===== src/rtl/conf_int_mac_acc_seq_if.sv =====
// Bundle of the control, operand-stream, MAC and result-stream signals for the
// dot-product sequencer. The slave side is the sequencer; master is its environment.
interface conf_int_mac_acc_seq_if #(
    parameter int DATA_PATH_BITWIDTH = 16,
    parameter int LEN_BITWIDTH       = 8
);
    logic                          start;
    logic [LEN_BITWIDTH-1:0]       len;
    logic                          busy;
    logic                          in_valid;
    logic [DATA_PATH_BITWIDTH-1:0] in_a;
    logic [DATA_PATH_BITWIDTH-1:0] in_b;
    logic                          in_ready;
    logic [DATA_PATH_BITWIDTH-1:0] mac_a;
    logic [DATA_PATH_BITWIDTH-1:0] mac_b;
    logic [DATA_PATH_BITWIDTH-1:0] mac_c_in;
    logic [DATA_PATH_BITWIDTH-1:0] mac_d;
    logic                          out_valid;
    logic [DATA_PATH_BITWIDTH-1:0] out_data;
    logic                          out_ready;

    modport master (
        output start, len, in_valid, in_a, in_b, mac_d, out_ready,
        input  busy, in_ready, mac_a, mac_b, mac_c_in, out_valid, out_data
    );

    modport slave (
        input  start, len, in_valid, in_a, in_b, mac_d, out_ready,
        output busy, in_ready, mac_a, mac_b, mac_c_in, out_valid, out_data
    );
endinterface


===== src/rtl/conf_int_mac_acc_seq.sv =====
// Dot-product sequencer: streams len operand pairs through an external
// combinational MAC, accumulating modulo 2^DATA_PATH_BITWIDTH, then presents the sum.
module conf_int_mac_acc_seq #(
    parameter int DATA_PATH_BITWIDTH = 16,
    parameter int LEN_BITWIDTH       = 8
) (
    input  logic                   clk,
    input  logic                   rst,
    conf_int_mac_acc_seq_if.slave  bus
);

    typedef enum logic [1:0] {
        ST_IDLE = 2'd0,
        ST_ACC  = 2'd1,
        ST_DONE = 2'd2
    } state_e;

    localparam logic [LEN_BITWIDTH-1:0] CNT_ONE = {{(LEN_BITWIDTH-1){1'b0}}, 1'b1};

    state_e                        state_q, state_d;
    logic [DATA_PATH_BITWIDTH-1:0] acc_q, acc_d;
    logic [LEN_BITWIDTH-1:0]       cnt_q, cnt_d;

    logic                          busy_s;
    logic                          in_ready_s;
    logic [DATA_PATH_BITWIDTH-1:0] mac_a_s;
    logic [DATA_PATH_BITWIDTH-1:0] mac_b_s;
    logic [DATA_PATH_BITWIDTH-1:0] mac_c_in_s;
    logic                          out_valid_s;
    logic [DATA_PATH_BITWIDTH-1:0] out_data_s;

    // State, accumulator and remaining-count registers with synchronous reset.
    always_ff @(posedge clk) begin
        if (rst) begin
            state_q <= ST_IDLE;
            acc_q   <= '0;
            cnt_q   <= '0;
        end else begin
            state_q <= state_d;
            acc_q   <= acc_d;
            cnt_q   <= cnt_d;
        end
    end

    // Next-state logic; only the accept event and start in IDLE move the registers.
    always_comb begin
        state_d = state_q;
        acc_d   = acc_q;
        cnt_d   = cnt_q;
        case (state_q)
            ST_IDLE: begin
                if (bus.start) begin
                    acc_d = '0;
                    if (bus.len != '0) begin
                        cnt_d   = bus.len;
                        state_d = ST_ACC;
                    end else begin
                        cnt_d   = '0;
                        state_d = ST_DONE;
                    end
                end else begin
                    state_d = ST_IDLE;
                end
            end
            ST_ACC: begin
                if (bus.in_valid) begin
                    acc_d = bus.mac_d;
                    cnt_d = cnt_q - CNT_ONE;
                    if (cnt_q == CNT_ONE) begin
                        state_d = ST_DONE;
                    end else begin
                        state_d = ST_ACC;
                    end
                end else begin
                    state_d = ST_ACC;
                end
            end
            ST_DONE: begin
                if (bus.out_ready) begin
                    state_d = ST_IDLE;
                end else begin
                    state_d = ST_DONE;
                end
            end
            default: begin
                state_d = ST_IDLE;
                acc_d   = '0;
                cnt_d   = '0;
            end
        endcase
    end

    // Output decode from the state register; rst forces every output quiet
    // even before the reset edge has landed.
    always_comb begin
        busy_s      = 1'b0;
        in_ready_s  = 1'b0;
        mac_a_s     = '0;
        mac_b_s     = '0;
        mac_c_in_s  = '0;
        out_valid_s = 1'b0;
        out_data_s  = '0;
        if (rst) begin
            busy_s = 1'b0;
        end else begin
            busy_s = (state_q != ST_IDLE);
            case (state_q)
                ST_ACC: begin
                    in_ready_s = 1'b1;
                    mac_a_s    = bus.in_a;
                    mac_b_s    = bus.in_b;
                    mac_c_in_s = acc_q;
                end
                ST_DONE: begin
                    out_valid_s = 1'b1;
                    out_data_s  = acc_q;
                end
                default: begin
                    in_ready_s  = 1'b0;
                    out_valid_s = 1'b0;
                end
            endcase
        end
    end

    assign bus.busy      = busy_s;
    assign bus.in_ready  = in_ready_s;
    assign bus.mac_a     = mac_a_s;
    assign bus.mac_b     = mac_b_s;
    assign bus.mac_c_in  = mac_c_in_s;
    assign bus.out_valid = out_valid_s;
    assign bus.out_data  = out_data_s;

endmodule


===== src/flat_wrapper.sv =====
// flat-port wrapper written by rule: the top's interface ports become plain ports
module conf_int_mac_acc_seq_flat 
#(
    parameter int DATA_PATH_BITWIDTH = 16,
    parameter int LEN_BITWIDTH       = 8
)
  (clk, rst, bus_start, bus_len, bus_in_valid, bus_in_a, bus_in_b, bus_mac_d, bus_out_ready, bus_busy, bus_in_ready, bus_mac_a, bus_mac_b, bus_mac_c_in, bus_out_valid, bus_out_data);
  conf_int_mac_acc_seq_if #(.DATA_PATH_BITWIDTH(DATA_PATH_BITWIDTH), .LEN_BITWIDTH(LEN_BITWIDTH)) bus_i ();
  input  logic clk;
  input  logic rst;
  input wire logic [$bits(bus_i.start)-1:0] bus_start;
  input wire logic [$bits(bus_i.len)-1:0] bus_len;
  input wire logic [$bits(bus_i.in_valid)-1:0] bus_in_valid;
  input wire logic [$bits(bus_i.in_a)-1:0] bus_in_a;
  input wire logic [$bits(bus_i.in_b)-1:0] bus_in_b;
  input wire logic [$bits(bus_i.mac_d)-1:0] bus_mac_d;
  input wire logic [$bits(bus_i.out_ready)-1:0] bus_out_ready;
  output wire logic [$bits(bus_i.busy)-1:0] bus_busy;
  output wire logic [$bits(bus_i.in_ready)-1:0] bus_in_ready;
  output wire logic [$bits(bus_i.mac_a)-1:0] bus_mac_a;
  output wire logic [$bits(bus_i.mac_b)-1:0] bus_mac_b;
  output wire logic [$bits(bus_i.mac_c_in)-1:0] bus_mac_c_in;
  output wire logic [$bits(bus_i.out_valid)-1:0] bus_out_valid;
  output wire logic [$bits(bus_i.out_data)-1:0] bus_out_data;
  assign bus_i.start = bus_start;
  assign bus_i.len = bus_len;
  assign bus_i.in_valid = bus_in_valid;
  assign bus_i.in_a = bus_in_a;
  assign bus_i.in_b = bus_in_b;
  assign bus_i.mac_d = bus_mac_d;
  assign bus_i.out_ready = bus_out_ready;
  assign bus_busy = bus_i.busy;
  assign bus_in_ready = bus_i.in_ready;
  assign bus_mac_a = bus_i.mac_a;
  assign bus_mac_b = bus_i.mac_b;
  assign bus_mac_c_in = bus_i.mac_c_in;
  assign bus_out_valid = bus_i.out_valid;
  assign bus_out_data = bus_i.out_data;
  conf_int_mac_acc_seq #(.DATA_PATH_BITWIDTH(DATA_PATH_BITWIDTH), .LEN_BITWIDTH(LEN_BITWIDTH)) u_core (.clk(clk), .rst(rst), .bus(bus_i));
endmodule

===== config.mk =====
export PLATFORM = ihp-sg13g2
export DESIGN_NAME = conf_int_mac_acc_seq_flat
export DESIGN_NICKNAME = d
export VERILOG_FILES = /design/src/rtl/conf_int_mac_acc_seq_if.sv /design/src/rtl/conf_int_mac_acc_seq.sv /design/src/flat_wrapper.sv
export SDC_FILE = /design/constraint.sdc
export NUM_CORES = 1
export LEC_CHECK = 0
export ABC_AREA = 0
export BUFFER_PORTS_ARGS = -buffer_cell sg13g2_buf_4
export CORE_MARGIN = 30
export CORE_UTILIZATION = 25
export CTS_BUF_LIST = sg13g2_buf_4
export DETAILED_ROUTE_END_ITERATION = 10
export SLEW_MARGIN = 30
export SYNTH_ARGS = -nofsm -noshare
export SYNTH_HDL_FRONTEND = slang
export SYNTH_SLANG_ARGS = --single-unit

===== constraint.sdc =====
create_clock -name clk -period 1.2 [get_ports clk]
set_input_delay 0.12 -clock clk [delete_from_list [all_inputs] [get_ports clk]]
set_output_delay 0.12 -clock clk [all_outputs]
set_load 0.005 [all_outputs]

===== ihp-sg13g2_excerpts/config.mk =====
# Some lines of ihp-sg13g2/config.mk
# A value set with ?= is a default, which the design's own settings replace.
export DONT_USE_CELLS += \
sg13g2_lgcp_1 \
sg13g2_sighold \
sg13g2_slgcp_1 \
sg13g2_dfrbp_2
export IO_PLACER_V ?= Metal2
export IO_PLACER_H ?= Metal3
export MIN_ROUTING_LAYER    ?= Metal2
export MAX_ROUTING_LAYER    ?= Metal5

===== ihp-sg13g2_excerpts/tech.lef =====
# Some lines of ihp-sg13g2/lef/sg13g2_tech.lef
LAYER Metal2
  TYPE ROUTING ;
  DIRECTION VERTICAL ;
  PITCH 0.48 ;
  WIDTH 0.20 ;
END Metal2
LAYER Metal3
  TYPE ROUTING ;
  DIRECTION HORIZONTAL ;
  PITCH 0.42 ;
  WIDTH 0.20 ;
END Metal3
LAYER Metal4
  TYPE ROUTING ;
  DIRECTION VERTICAL ;
  PITCH 0.48 ;
  WIDTH 0.20 ;
END Metal4
LAYER Metal5
  TYPE ROUTING ;
  DIRECTION HORIZONTAL ;
  PITCH 0.42 ;
  WIDTH 0.20 ;
END Metal5
# Some lines of ihp-sg13g2/lef/sg13g2_stdcell.lef
SITE CoreSite
  CLASS CORE ;
  SIZE 0.48 BY 3.78 ;
END CoreSite

===== ihp-sg13g2_excerpts/setRC.tcl =====
# Some lines of ihp-sg13g2/setRC.tcl
# kohm/um and pF/um, for estimates until the routed wires are extracted.
set_layer_rc -layer Metal2 -resistance 2.53519E-03 -capacitance 1.69121E-04
set_layer_rc -layer Metal3 -resistance 1.54329E-03 -capacitance 1.82832E-04
set_layer_rc -layer Metal4 -resistance 6.31424E-04 -capacitance 1.66454E-04
set_layer_rc -layer Metal5 -resistance 6.84051E-04 -capacitance 8.57431E-05
set_wire_rc -signal -resistance 2.07259E-03 -capacitance 1.73072E-04
set_wire_rc -clock -resistance 2.48603E-03 -capacitance 1.44812E-04

===== ihp-sg13g2_excerpts/cells.lib =====
/* Excerpt of the cell library that the flow read, with its values unchanged. It holds, for a
   selection of cell families, the type with the most instances after synthesis (run 1). It also
   covers part of the worst setup path after layout (run 1). Delay tables are given for some arcs of
   that path, cut to the rows and columns near its slews and loads. The other tables are samples,
   cut to their first index points. Everything else is left out. */
/* ihp-sg13g2/lib/sg13g2_stdcell_typ_1p20V_25C.lib */
library (sg13g2_stdcell_typ_1p20V_25C) {
  delay_model : table_lookup;
  capacitive_load_unit (1,pf);
  leakage_power_unit : "1pW";
  time_unit : "1ns";
  voltage_unit : "1V";
  nom_temperature : 25;
  nom_voltage : 1.2;
  operating_conditions (sg13g2_stdcell_typ_1p20V_25C) {
    process : 1;
    temperature : 25;
    voltage : 1.2;
  }
  power_lut_template (POWER_7x7ds1) {
    variable_1 : input_transition_time;
    variable_2 : total_output_net_capacitance;
  }
  lu_table_template (TIMING_DELAY_7x7ds1) {
    variable_1 : input_net_transition;
    variable_2 : total_output_net_capacitance;
  }
  power_lut_template (passive_POWER_7x1ds1) {
    variable_1 : input_transition_time;
  }
  cell (sg13g2_a21oi_1) {
    area : 9.072;
    cell_leakage_power : 114.477;
    pin (Y) {
      direction : "output";
      function : "!((A1*A2)+B1)";
    }
    pin (A1) {
      direction : "input";
      capacitance : 0.00301392;
    }
    pin (A2) {
      direction : "input";
      capacitance : 0.00304949;
    }
    pin (B1) {
      direction : "input";
      capacitance : 0.00287829;
    }
  }
  cell (sg13g2_and2_1) {
    area : 9.072;
    cell_leakage_power : 137.61;
    pin (X) {
      direction : "output";
      function : "(A*B)";
      timing () {
        related_pin : "B";
        timing_sense : positive_unate;
        timing_type : combinational;
        cell_rise (TIMING_DELAY_7x7ds1) {
          index_1 ("0.0186, 0.0966, 0.174");
          index_2 ("0.001, 0.0234");
          values ( \
            "0.0708644, 0.139707", \
            "0.101782, 0.171414", \
            "0.12286, 0.19369" \
          );
        }
      }
      internal_power () {
        related_pin : "B";
        rise_power (POWER_7x7ds1) {
          index_1 ("0.0186, 0.0966");
          index_2 ("0.001, 0.0234");
          values ( \
            "0.00794628, 0.00835555", \
            "0.00769558, 0.00806195" \
          );
        }
      }
    }
    pin (A) {
      direction : "input";
      capacitance : 0.00254256;
    }
    pin (B) {
      direction : "input";
      capacitance : 0.00253612;
    }
  }
  cell (sg13g2_buf_4) {
    area : 14.5152;
    pin (X) {
      direction : "output";
      function : "A";
      timing () {
        related_pin : "A";
        timing_sense : positive_unate;
        timing_type : combinational;
        cell_rise (TIMING_DELAY_7x7ds1) {
          index_1 ("0.0186, 0.0966, 0.174");
          index_2 ("0.001, 0.0936, 0.156");
          values ( \
            "0.0708627, 0.146472, 0.190494", \
            "0.112562, 0.189354, 0.233147", \
            "0.142069, 0.221334, 0.264958" \
          );
        }
      }
    }
    pin (A) {
      direction : "input";
      capacitance : 0.00370215;
    }
  }
  cell (sg13g2_buf_8) {
    area : 23.5872;
    pin (X) {
      direction : "output";
      function : "A";
      timing () {
        related_pin : "A";
        timing_sense : positive_unate;
        timing_type : combinational;
        cell_rise (TIMING_DELAY_7x7ds1) {
          index_1 ("0.0186, 0.0966");
          index_2 ("0.001, 0.1872, 0.312");
          values ( \
            "0.0558704, 0.128711, 0.172578", \
            "0.0936785, 0.167695, 0.211413" \
          );
        }
      }
    }
    pin (A) {
      direction : "input";
      capacitance : 0.00856578;
    }
  }
  cell (sg13g2_dfrbpq_1) {
    area : 48.9888;
    cell_leakage_power : 510.516;
    pin (Q) {
      direction : "output";
      function : "IQ";
    }
    pin (CLK) {
      direction : "input";
      capacitance : 0.00276968;
      internal_power () {
        rise_power (passive_POWER_7x1ds1) {
          index_1 ("0.0186, 0.0966, 0.174");
          values ( \
            "0.0110468, 0.0106605, 0.0106869" \
          );
        }
      }
    }
    pin (D) {
      direction : "input";
      capacitance : 0.00141962;
    }
    pin (RESET_B) {
      direction : "input";
      capacitance : 0.00508666;
    }
    ff (IQ,IQN) {
      clear : "RESET_B'";
      clocked_on : "CLK";
      next_state : "D";
    }
  }
  cell (sg13g2_dfrbpq_2) {
    area : 50.8032;
    pin (Q) {
      direction : "output";
      function : "IQ";
      timing () {
        related_pin : "CLK";
        timing_sense : non_unate;
        timing_type : rising_edge;
        cell_fall (TIMING_DELAY_7x7ds1) {
          index_1 ("0.0186, 0.0966");
          index_2 ("0.001, 0.0468, 0.078");
          values ( \
            "0.166796, 0.229169, 0.264228", \
            "0.204373, 0.266674, 0.301771" \
          );
        }
      }
    }
    pin (CLK) {
      direction : "input";
      capacitance : 0.00277906;
    }
    pin (D) {
      direction : "input";
      capacitance : 0.00142328;
    }
    pin (RESET_B) {
      direction : "input";
      capacitance : 0.00513072;
    }
    ff (IQ,IQN) {
      clear : "RESET_B'";
      clocked_on : "CLK";
      next_state : "D";
    }
  }
  cell (sg13g2_nand2b_2) {
    area : 14.5152;
    pin (Y) {
      direction : "output";
      function : "!(!A_N*B)";
      timing () {
        related_pin : "A_N";
        timing_sense : positive_unate;
        timing_type : combinational;
        cell_fall (TIMING_DELAY_7x7ds1) {
          index_1 ("0.0186, 0.0966, 0.174");
          index_2 ("0.001, 0.0468");
          values ( \
            "0.0842136, 0.188233", \
            "0.122387, 0.226631", \
            "0.148539, 0.254066" \
          );
        }
      }
    }
    pin (A_N) {
      direction : "input";
      capacitance : 0.00219968;
    }
    pin (B) {
      direction : "input";
      capacitance : 0.00561566;
    }
  }
  cell (sg13g2_nor2_2) {
    area : 10.8864;
    pin (Y) {
      direction : "output";
      function : "!(A+B)";
      timing () {
        related_pin : "B";
        timing_sense : negative_unate;
        timing_type : combinational;
        cell_rise (TIMING_DELAY_7x7ds1) {
          index_1 ("0.0186, 0.0966");
          index_2 ("0.001, 0.0234");
          values ( \
            "0.0310609, 0.0993172", \
            "0.0515849, 0.133242" \
          );
        }
      }
    }
    pin (A) {
      direction : "input";
      capacitance : 0.00580332;
    }
    pin (B) {
      direction : "input";
      capacitance : 0.00560432;
    }
  }
}

Cells and area after synthesis (run 1), for the excerpt's cell types:

Instances and area
* and2_1: count 68, area 616.9 um2
* dfrbpq_1: count 26, area 1273.7 um2
* a21oi_1: count 26, area 235.9 um2
* buf_4: count 7, area 101.6 um2
* buf_8: count 3, area 70.8 um2
* nor2_2: count 3, area 32.7 um2
* nand2b_2: count 1, area 14.5 um2
* types not in the excerpt (26): count 110, area 1023.2 um2
* all cells: count 244, area 3369.2 um2

Cell delays on the worst setup path of the routed design (run 1):

Loads are pin plus wire capacitance. Wire resistance can move a delay away from a plain table lookup.

* kind: reg-to-output
* clock arrival at the launching flip-flop: 0.1969 ns

Arcs
* dfrbpq_2: pins CLK -> Q, edges rise -> fall, wire delay to the input 0.0000 ns, slew at the input 0.0524 ns, load 0.0194 pF, cell delay 0.2080 ns
* nand2b_2: pins A_N -> Y, edges fall -> fall, wire delay to the input 0.0001 ns, slew at the input 0.0423 ns, load 0.0090 pF, cell delay 0.1140 ns
* nor2_2: pins B -> Y, edges fall -> rise, wire delay to the input 0.0001 ns, slew at the input 0.0483 ns, load 0.0117 pF, cell delay 0.0737 ns
* buf_8: pins A -> X, edges rise -> rise, wire delay to the input 0.0002 ns, slew at the input 0.0676 ns, load 0.0738 pF, cell delay 0.1078 ns
* buf_8: pins A -> X, edges rise -> rise, wire delay to the input 0.0013 ns, slew at the input 0.0497 ns, load 0.0307 pF, cell delay 0.0825 ns
* buf_8: pins A -> X, edges rise -> rise, wire delay to the input 0.0005 ns, slew at the input 0.0292 ns, load 0.0285 pF, cell delay 0.0717 ns
* and2_1: pins B -> X, edges rise -> rise, wire delay to the input 0.0002 ns, slew at the input 0.0273 ns, load 0.0050 pF, cell delay 0.0865 ns
* buf_4: pins A -> X, edges rise -> rise, wire delay to the input 0.0000 ns, slew at the input 0.0345 ns, load 0.0138 pF, cell delay 0.0897 ns

* arrival: 1.0335 ns
* required time: 1.0800 ns
* slack: 0.0465 ns

==> qor.csv, run 1 <==
stage,metric,value,unit
synth,seq_area_frac_synth,0.378,
floorplanning,die_h,176,um
power_and_ir_drop,powerDensity,366,nW/um2
placement,place_inst,408,
synth,synth.distinct_cells,33,
clock_tree,htreeDepth,2,
sta,fin_crit,1.15,ns
clock_tree,root_buffer,buf_4,
floorplanning,core_area,13100,um2
finish,register_area,1280,um2
worst_setup_path,arrival,1.03,ns
finish,num_antenna_cells,0,
sta,hold_viol,0,
worst_hold_path,min-delay-start,bus_mac_d[15],
routing,wirelength,12.3,mm
synth,synth_top_area_frac,0.378,
grt,grt_pass1_vias,2158,
routing,vias_per_cell,5.05,
synth,synthTopCellsByArea,"dfrbpq_1 (38%), and2_1 (18%), a21oi_1 (7.0%), nand3_1 (5.4%), nand2_1 (4.7%)",
sta,finalMaxSlewViolations,0,
grt,grt_max_degree,9,
worst_setup_path,worstSetupStartpointType,flop,
placement,gp_congestion,0.649,
routing,antenna_left,0,
sta,setup_tns,0,ns
synth,synth_flop_cell,dfrbpq_1,
finish,multi_input_area,1820,um2
floorplanning,ios,128,
worst_setup_path,required,1.08,ns
sta,fin_crit_sh,0.961,
clock_tree,clkTransAtPathRegs,0.05,ns
grt,antenna_found_initial,0,
power_and_ir_drop,ir_drop,3.88,mV
sta,setup_viol_count_final,0,
worst_setup_path,critPathLaunch,u_core.state_q[1],
routing,vias,2130,
floorplanning,die_area,31000,um2
routing,wire_per_inst,29.2,um
clock_tree,insertion_delay,0.20,ns
routing,wl_metal4,143,um
finish,nFillCells,798,
finish,nets,483,
clock_tree,clock-sinks,26,
placement,hpwl,10.8,mm
routing,drc,0,
sta,skew,0.00691,ns
synth,synthTopCellsByCount,"and2_1 (68), a21oi_1 (26), dfrbpq_1 (26), nand2_1 (22), nand3_1 (20)",
clock_tree,cts_tree,done,
synth,ys_ff_latch,26,
routing,drt_pass1_iterations,4,
sta,rsz0062_at_grt,yes,
synth,yosysTopAreaCell,dfrbpq_1,
synth,synth_warnings,1,
worst_setup_path,rr_startpoint,u_core.state_q[1],
sta,tightest_slew,0.317,ns
worst_hold_path,hold_class,input pin to flop,
clock_tree,cts_buffers,5,
run,drv_cap,0,
worst_setup_path,end_kind,primary output,
worst_setup_path,cp_max_fo,8,
sta,max_freq,867,MHz
finish,final_cells,422,
worst_setup_path,crit_type,flop to primary output,
grt,grt_pass1_wl,17.2,mm
floorplanning,tap_cells,0,
floorplanning,fp.dieW,176,um
floorplanning,start_util,0.257,
placement,numPortBuffers,127,
grt,grt-ovfl-total,0,
power_and_ir_drop,leakage,511,nW
outcome,outcome,"finished, final reports clean",
synth,synth_most_common_cell,and2_1,
floorplanning,num_rows,30,
sta,drv_fanout,0,
grt,track_usage,0.0512,
synth,syn_inst,244,
synth,avgSynthCellArea,13.8,um2
routing,wl_metal2,5.89,mm
synth,syn_area,3370,um2
clock_tree,cts_buffer_depth,2,
routing,wl_metal3,6.30,mm
finish,areaGrowthSynthToFinish,73.3,%
routing,dr.first_iter.drc_count,80,
sta,slew_headroom,0.874,
finish,drive_gt1_frac,0.384,
## layout by cell type, fill, tap and decap left out, types with 3 or more instances in the layout
| master | count |
|---|---|
| buf_16 | 4 |
| buf_2 | 6 |
| nor2b_1 | 3 |
| nand2_1 | 22 |
| inv_1 | 7 |
| and2_1 | 66 |
| nand2b_1 | 4 |
| nor4_1 | 3 |
| nand3_1 | 20 |
| a21oi_1 | 26 |
| buf_8 | 12 |
| buf_1 | 21 |
| tiehi | 26 |
| a22oi_1 | 3 |
| o21ai_1 | 9 |
| nand4_1 | 4 |
| nor2_2 | 3 |
| nor2_1 | 8 |
| dfrbpq_1 | 24 |
| buf_4 | 127 |
## metal layers
layer   global-route usage  part of all wire
Metal2               0.117              0.48
Metal4                   0             0.012
Metal5                   0                 0
Metal3              0.0907              0.51
## report_power, final
group	total [mW]	internal [mW]	switching (mW)
Combinational	0.519	0.293	0.227
Clock	0.349	0.159	0.190
Sequential	1.27	1.24	0.0298
## final timing paths
kind	depth (start not counted)	endpoint	slack, ns
hold / removal	3	u_core.acc_q[15]	0.1
hold reg to reg	2	u_core.acc_q[8]	0.31
setup reg to reg	6	u_core.cnt_q[0]	0.06
setup / recovery	7	bus_mac_c_in[15]	0.05
## timing repair
action / in CTS / in global routing
setup endpoints to repair: 60 / 44
pin swaps: 2 / 4
setup buffers: 4 / 3
resized for setup: 12 / 21
hold endpoints to repair: 0 / 0
hold buffers: 0 / 0
## critical path, cell delays in order, from the launching register on
cell and delay [ns]:
dfrbpq_2 0.21, nand2b_2 0.11, nor2_2 0.07, buf_8 0.11, buf_8 0.08, buf_8 0.07
and2_1 0.09, buf_4 0.09
## through the flow
step	area (um2)	hold WS, ns	setup slack [ns]	power (mW)	util
2_1_floorplan	3550	0.234	0.268	1.52	-
3_3_place_gp	5400	0.297	0.0962	1.74	0.412
3_5_place_dp	5400	0.300	0.0844	1.75	0.412
4_1_cts	5610	0.0917	-0.000883	2.11	0.428
5_1_grt	5840	0.0839	-0.0234	2.22	0.445
6_report	5840	0.0982	0.0465	2.14	0.445
## cell type report
cell class	count	share of cell area
Clock buffer	5	0.0124
Inverter	5	0.00466
Sequential cell	26	0.219
Tie cell	26	0.0323
Clock inverter	2	0.00186
Multi-Input combinational cell	193	0.312
Timing Repair Buffer	165	0.418
## sequential cells by signal (all words and copies together) (netlist names)
name,count
u_core.cnt_q,8
u_core.state_q,2
u_core.acc_q,16
## cells by family after synthesis
group | share of synthesized area
and+or+nand+nor | 0.407
AOI/OAI and AO/OA | 0.116
DFF | 0.378
buffers and inverters | 0.0808
muxes | 0.0167
other | 0.00215
Note: power is estimated with default switching activity, not from simulation.
==> run 2, diff against run 1 <==
--- a/config.mk
+++ b/config.mk
@@ -11,6 +11,7 @@
 export CORE_UTILIZATION = 25
 export CTS_BUF_LIST = sg13g2_buf_4
 export DETAILED_ROUTE_END_ITERATION = 10
+export REMOVE_ABC_BUFFERS = 1
 export SLEW_MARGIN = 30
 export SYNTH_ARGS = -nofsm -noshare
 export SYNTH_HDL_FRONTEND = slang
==> run 2 against run 1 <==
Compared with the run above:
- setup slack hardly changed
- critical path depth shrank 1
- clock skew is 0.0035 ns lower
- combinational power rose by 0.8%
- clock-buffer cell count is the same
- largest cell class unchanged
- via count rose by 3.1%
==> qor.csv, run 2 (synthesis results as in run 1) <==
stage,metric,value,unit
sta,setup_viol_count_final,0,
worst_setup_path,crit_top_cell,buf_8,
placement,hpwl,10.8,mm
routing,wirelength,12.2,mm
worst_setup_path,cp_max_fo,7,
outcome,outcome,"finished, final reports clean",
worst_setup_path,crit_type,flop to primary output,
placement,place_ws,0.0773,ns
sta,hold_viol,0,
finish,largestRegisters,"u_core.acc_q x16, u_core.cnt_q x8, u_core.state_q x2",
sta,tightest_slew,0.279,ns
finish,largest-register,u_core.acc_q,
grt,antenna_found_initial,0,
finish,design_area,5810,um2
worst_setup_path,arrival,1.03,ns
worst_setup_path,required,1.08,ns
placement,numPortBuffers,127,
sta,fin_crit,1.15,ns
floorplanning,die_h,176,um
sta,fin_crit_sh,0.961,
routing,wire_per_inst,28.8,um
worst_hold_path,hold_end,u_core.acc_q[11],
grt,grt_pass1_vias,2311,
sta,rsz0062_at_grt,yes,
finish,largest_reg_flops,16,
finish,num_antenna_cells,0,
clock_tree,cts_buffers,5,
floorplanning,die_area,31000,um2
grt,grt-ovfl-total,0,
clock_tree,cts_buffer_depth,2,
worst_setup_path,reg2regPathDepth,7,
worst_setup_path,cp_slowest_cell,dfrbpq_2,
worst_setup_path,max_stage_delay,0.21,ns
power_and_ir_drop,powerDensity,367,nW/um2
worst_setup_path,rr_startpoint,u_core.state_q[1],
grt,grt_max_degree,9,
sta,slew_headroom,0.889,
placement,gp_congestion,0.638,
power_and_ir_drop,leakage,510,nW
finish,final_common_cell,buf_4,
power_and_ir_drop,ir_drop,4.26,mV
placement,placed_cell_area,5420,um2
finish,register_area,1280,um2
clock_tree,cts_tree,done,
floorplanning,tap_cells,0,
finish,multi_input_area,1820,um2
floorplanning,core_area,13100,um2
worst_hold_path,holdPathStages,2,
routing,dr.first_iter.drc_count,41,
clock_tree,hold_buffers,0,
worst_setup_path,worstSetupStartpointType,flop,
routing,vias_per_cell,5.17,
finish,fin_util,0.443,
sta,skew,0.00342,ns
clock_tree,htreeDepth,2,
grt,track_usage,0.0511,
floorplanning,start_util,0.257,
clock_tree,insertion_delay,0.19,ns
finish,nets,486,
floorplanning,num_rows,30,
floorplanning,fp.dieW,176,um
worst_setup_path,cp_cell_sequence,nand2b_2 -> nor2_2 -> buf_8 -> buf_8 -> and2_1 -> buf_8,
sta,max_freq,867,MHz
worst_hold_path,min-delay-start,rst,
sta,drv_fanout,0,
routing,drc,0,
sta,finalMaxSlewViolations,0,
run,drv_cap,0,
clock_tree,clkTransAtPathRegs,0.05,ns
sta,setup_ws,0.0462,ns
sta,setup_tns,0,ns
finish,final_cell_mix,"buf_4 (127), and2_1 (68), a21oi_1 (26), tiehi (26), dfrbpq_1 (25)",
power_and_ir_drop,p_total,2.13,mW
worst_setup_path,worstReg2RegEnd,u_core.acc_q[8],
finish,areaGrowthSynthToFinish,72.4,%
clock_tree,root_buffer,buf_4,
finish,drive_gt1_frac,0.381,
worst_setup_path,regToRegSetupSlack,0.08,ns
routing,vias,2197,
floorplanning,ios,128,
worst_hold_path,hold_class,input pin to flop,
finish,nFillCells,803,
routing,drt_pass1_iterations,4,
routing,antenna_left,0,
worst_setup_path,end_kind,primary output,
grt,grt_pass1_wl,17.2,mm
clock_tree,clock-sinks,26,
## run 2: cell types whose count changed in the layout (fill, tap and decap cells not counted), sizes merged
cell / previous run / this run
buf: 170 / 173
## run 2: area by class of cell
type,count,share of cell area
clock buffer,5,0.0125
clock inverter,2,0.00187
inverter,5,0.00468
multi-input combinational,193,0.313
sequential,26,0.220
tie,26,0.0325
timing repair buffer,168,0.416
## run 2: per-stage QoR
stage	hold WS [ns]	cells
floorplan	0.173	250
global placement	0.283	413
detailed placement	0.287	413
CTS	0.0760	422
global route	0.0748	425
finish	0.0774	425
## run 2: critical path, delay by kind of cell, from the launching register on
family / cells / cell delay, ns
simple gates: 3 / 0.35
flops: 1 / 0.21
buf+inv: 3 / 0.28
## run 2: worst max-delay path by stage
stage                      startpoint               to  slack [ns]
floorplan           u_core.state_q[0]  u_core.cnt_q[0]       -0.18
global placement    u_core.state_q[1]    bus_mac_b[10]        0.12
detailed placement  u_core.state_q[1]  u_core.acc_q[9]        0.08
CTS                 u_core.state_q[1]  bus_mac_c_in[1]      -0.002
global route        u_core.state_q[1]    bus_mac_b[10]       -0.03
finish              u_core.state_q[1]    bus_mac_b[10]        0.05
## run 2: metal layers
metal / share of wire / GRT usage / wire length [um] / vias to the layer above
Metal5: 0 / 0 / 0 / -
Metal4: 0.0063 / 0 / 77 / 0
Metal3: 0.59 / 0.109 / 7230 / 23
Metal2: 0.40 / 0.0930 / 4940 / 998
Metal1: - / - / - / 1176
## run 2: report_power, final
part,internal (mW),total [mW],switching (mW)
combinational,0.296,0.523,0.227
clock,0.159,0.346,0.186
sequential,1.24,1.26,0.0267
total,1.69,2.13,0.439
## run 2: timing repair
action                                 4_1_cts  5_1_grt
setup buffers                                2        3
gates cloned                                 0        0
endpoints found under the hold margin        0        0
pin swaps                                    1        8
setup endpoints to repair                   47       74
resized for setup                            5       34
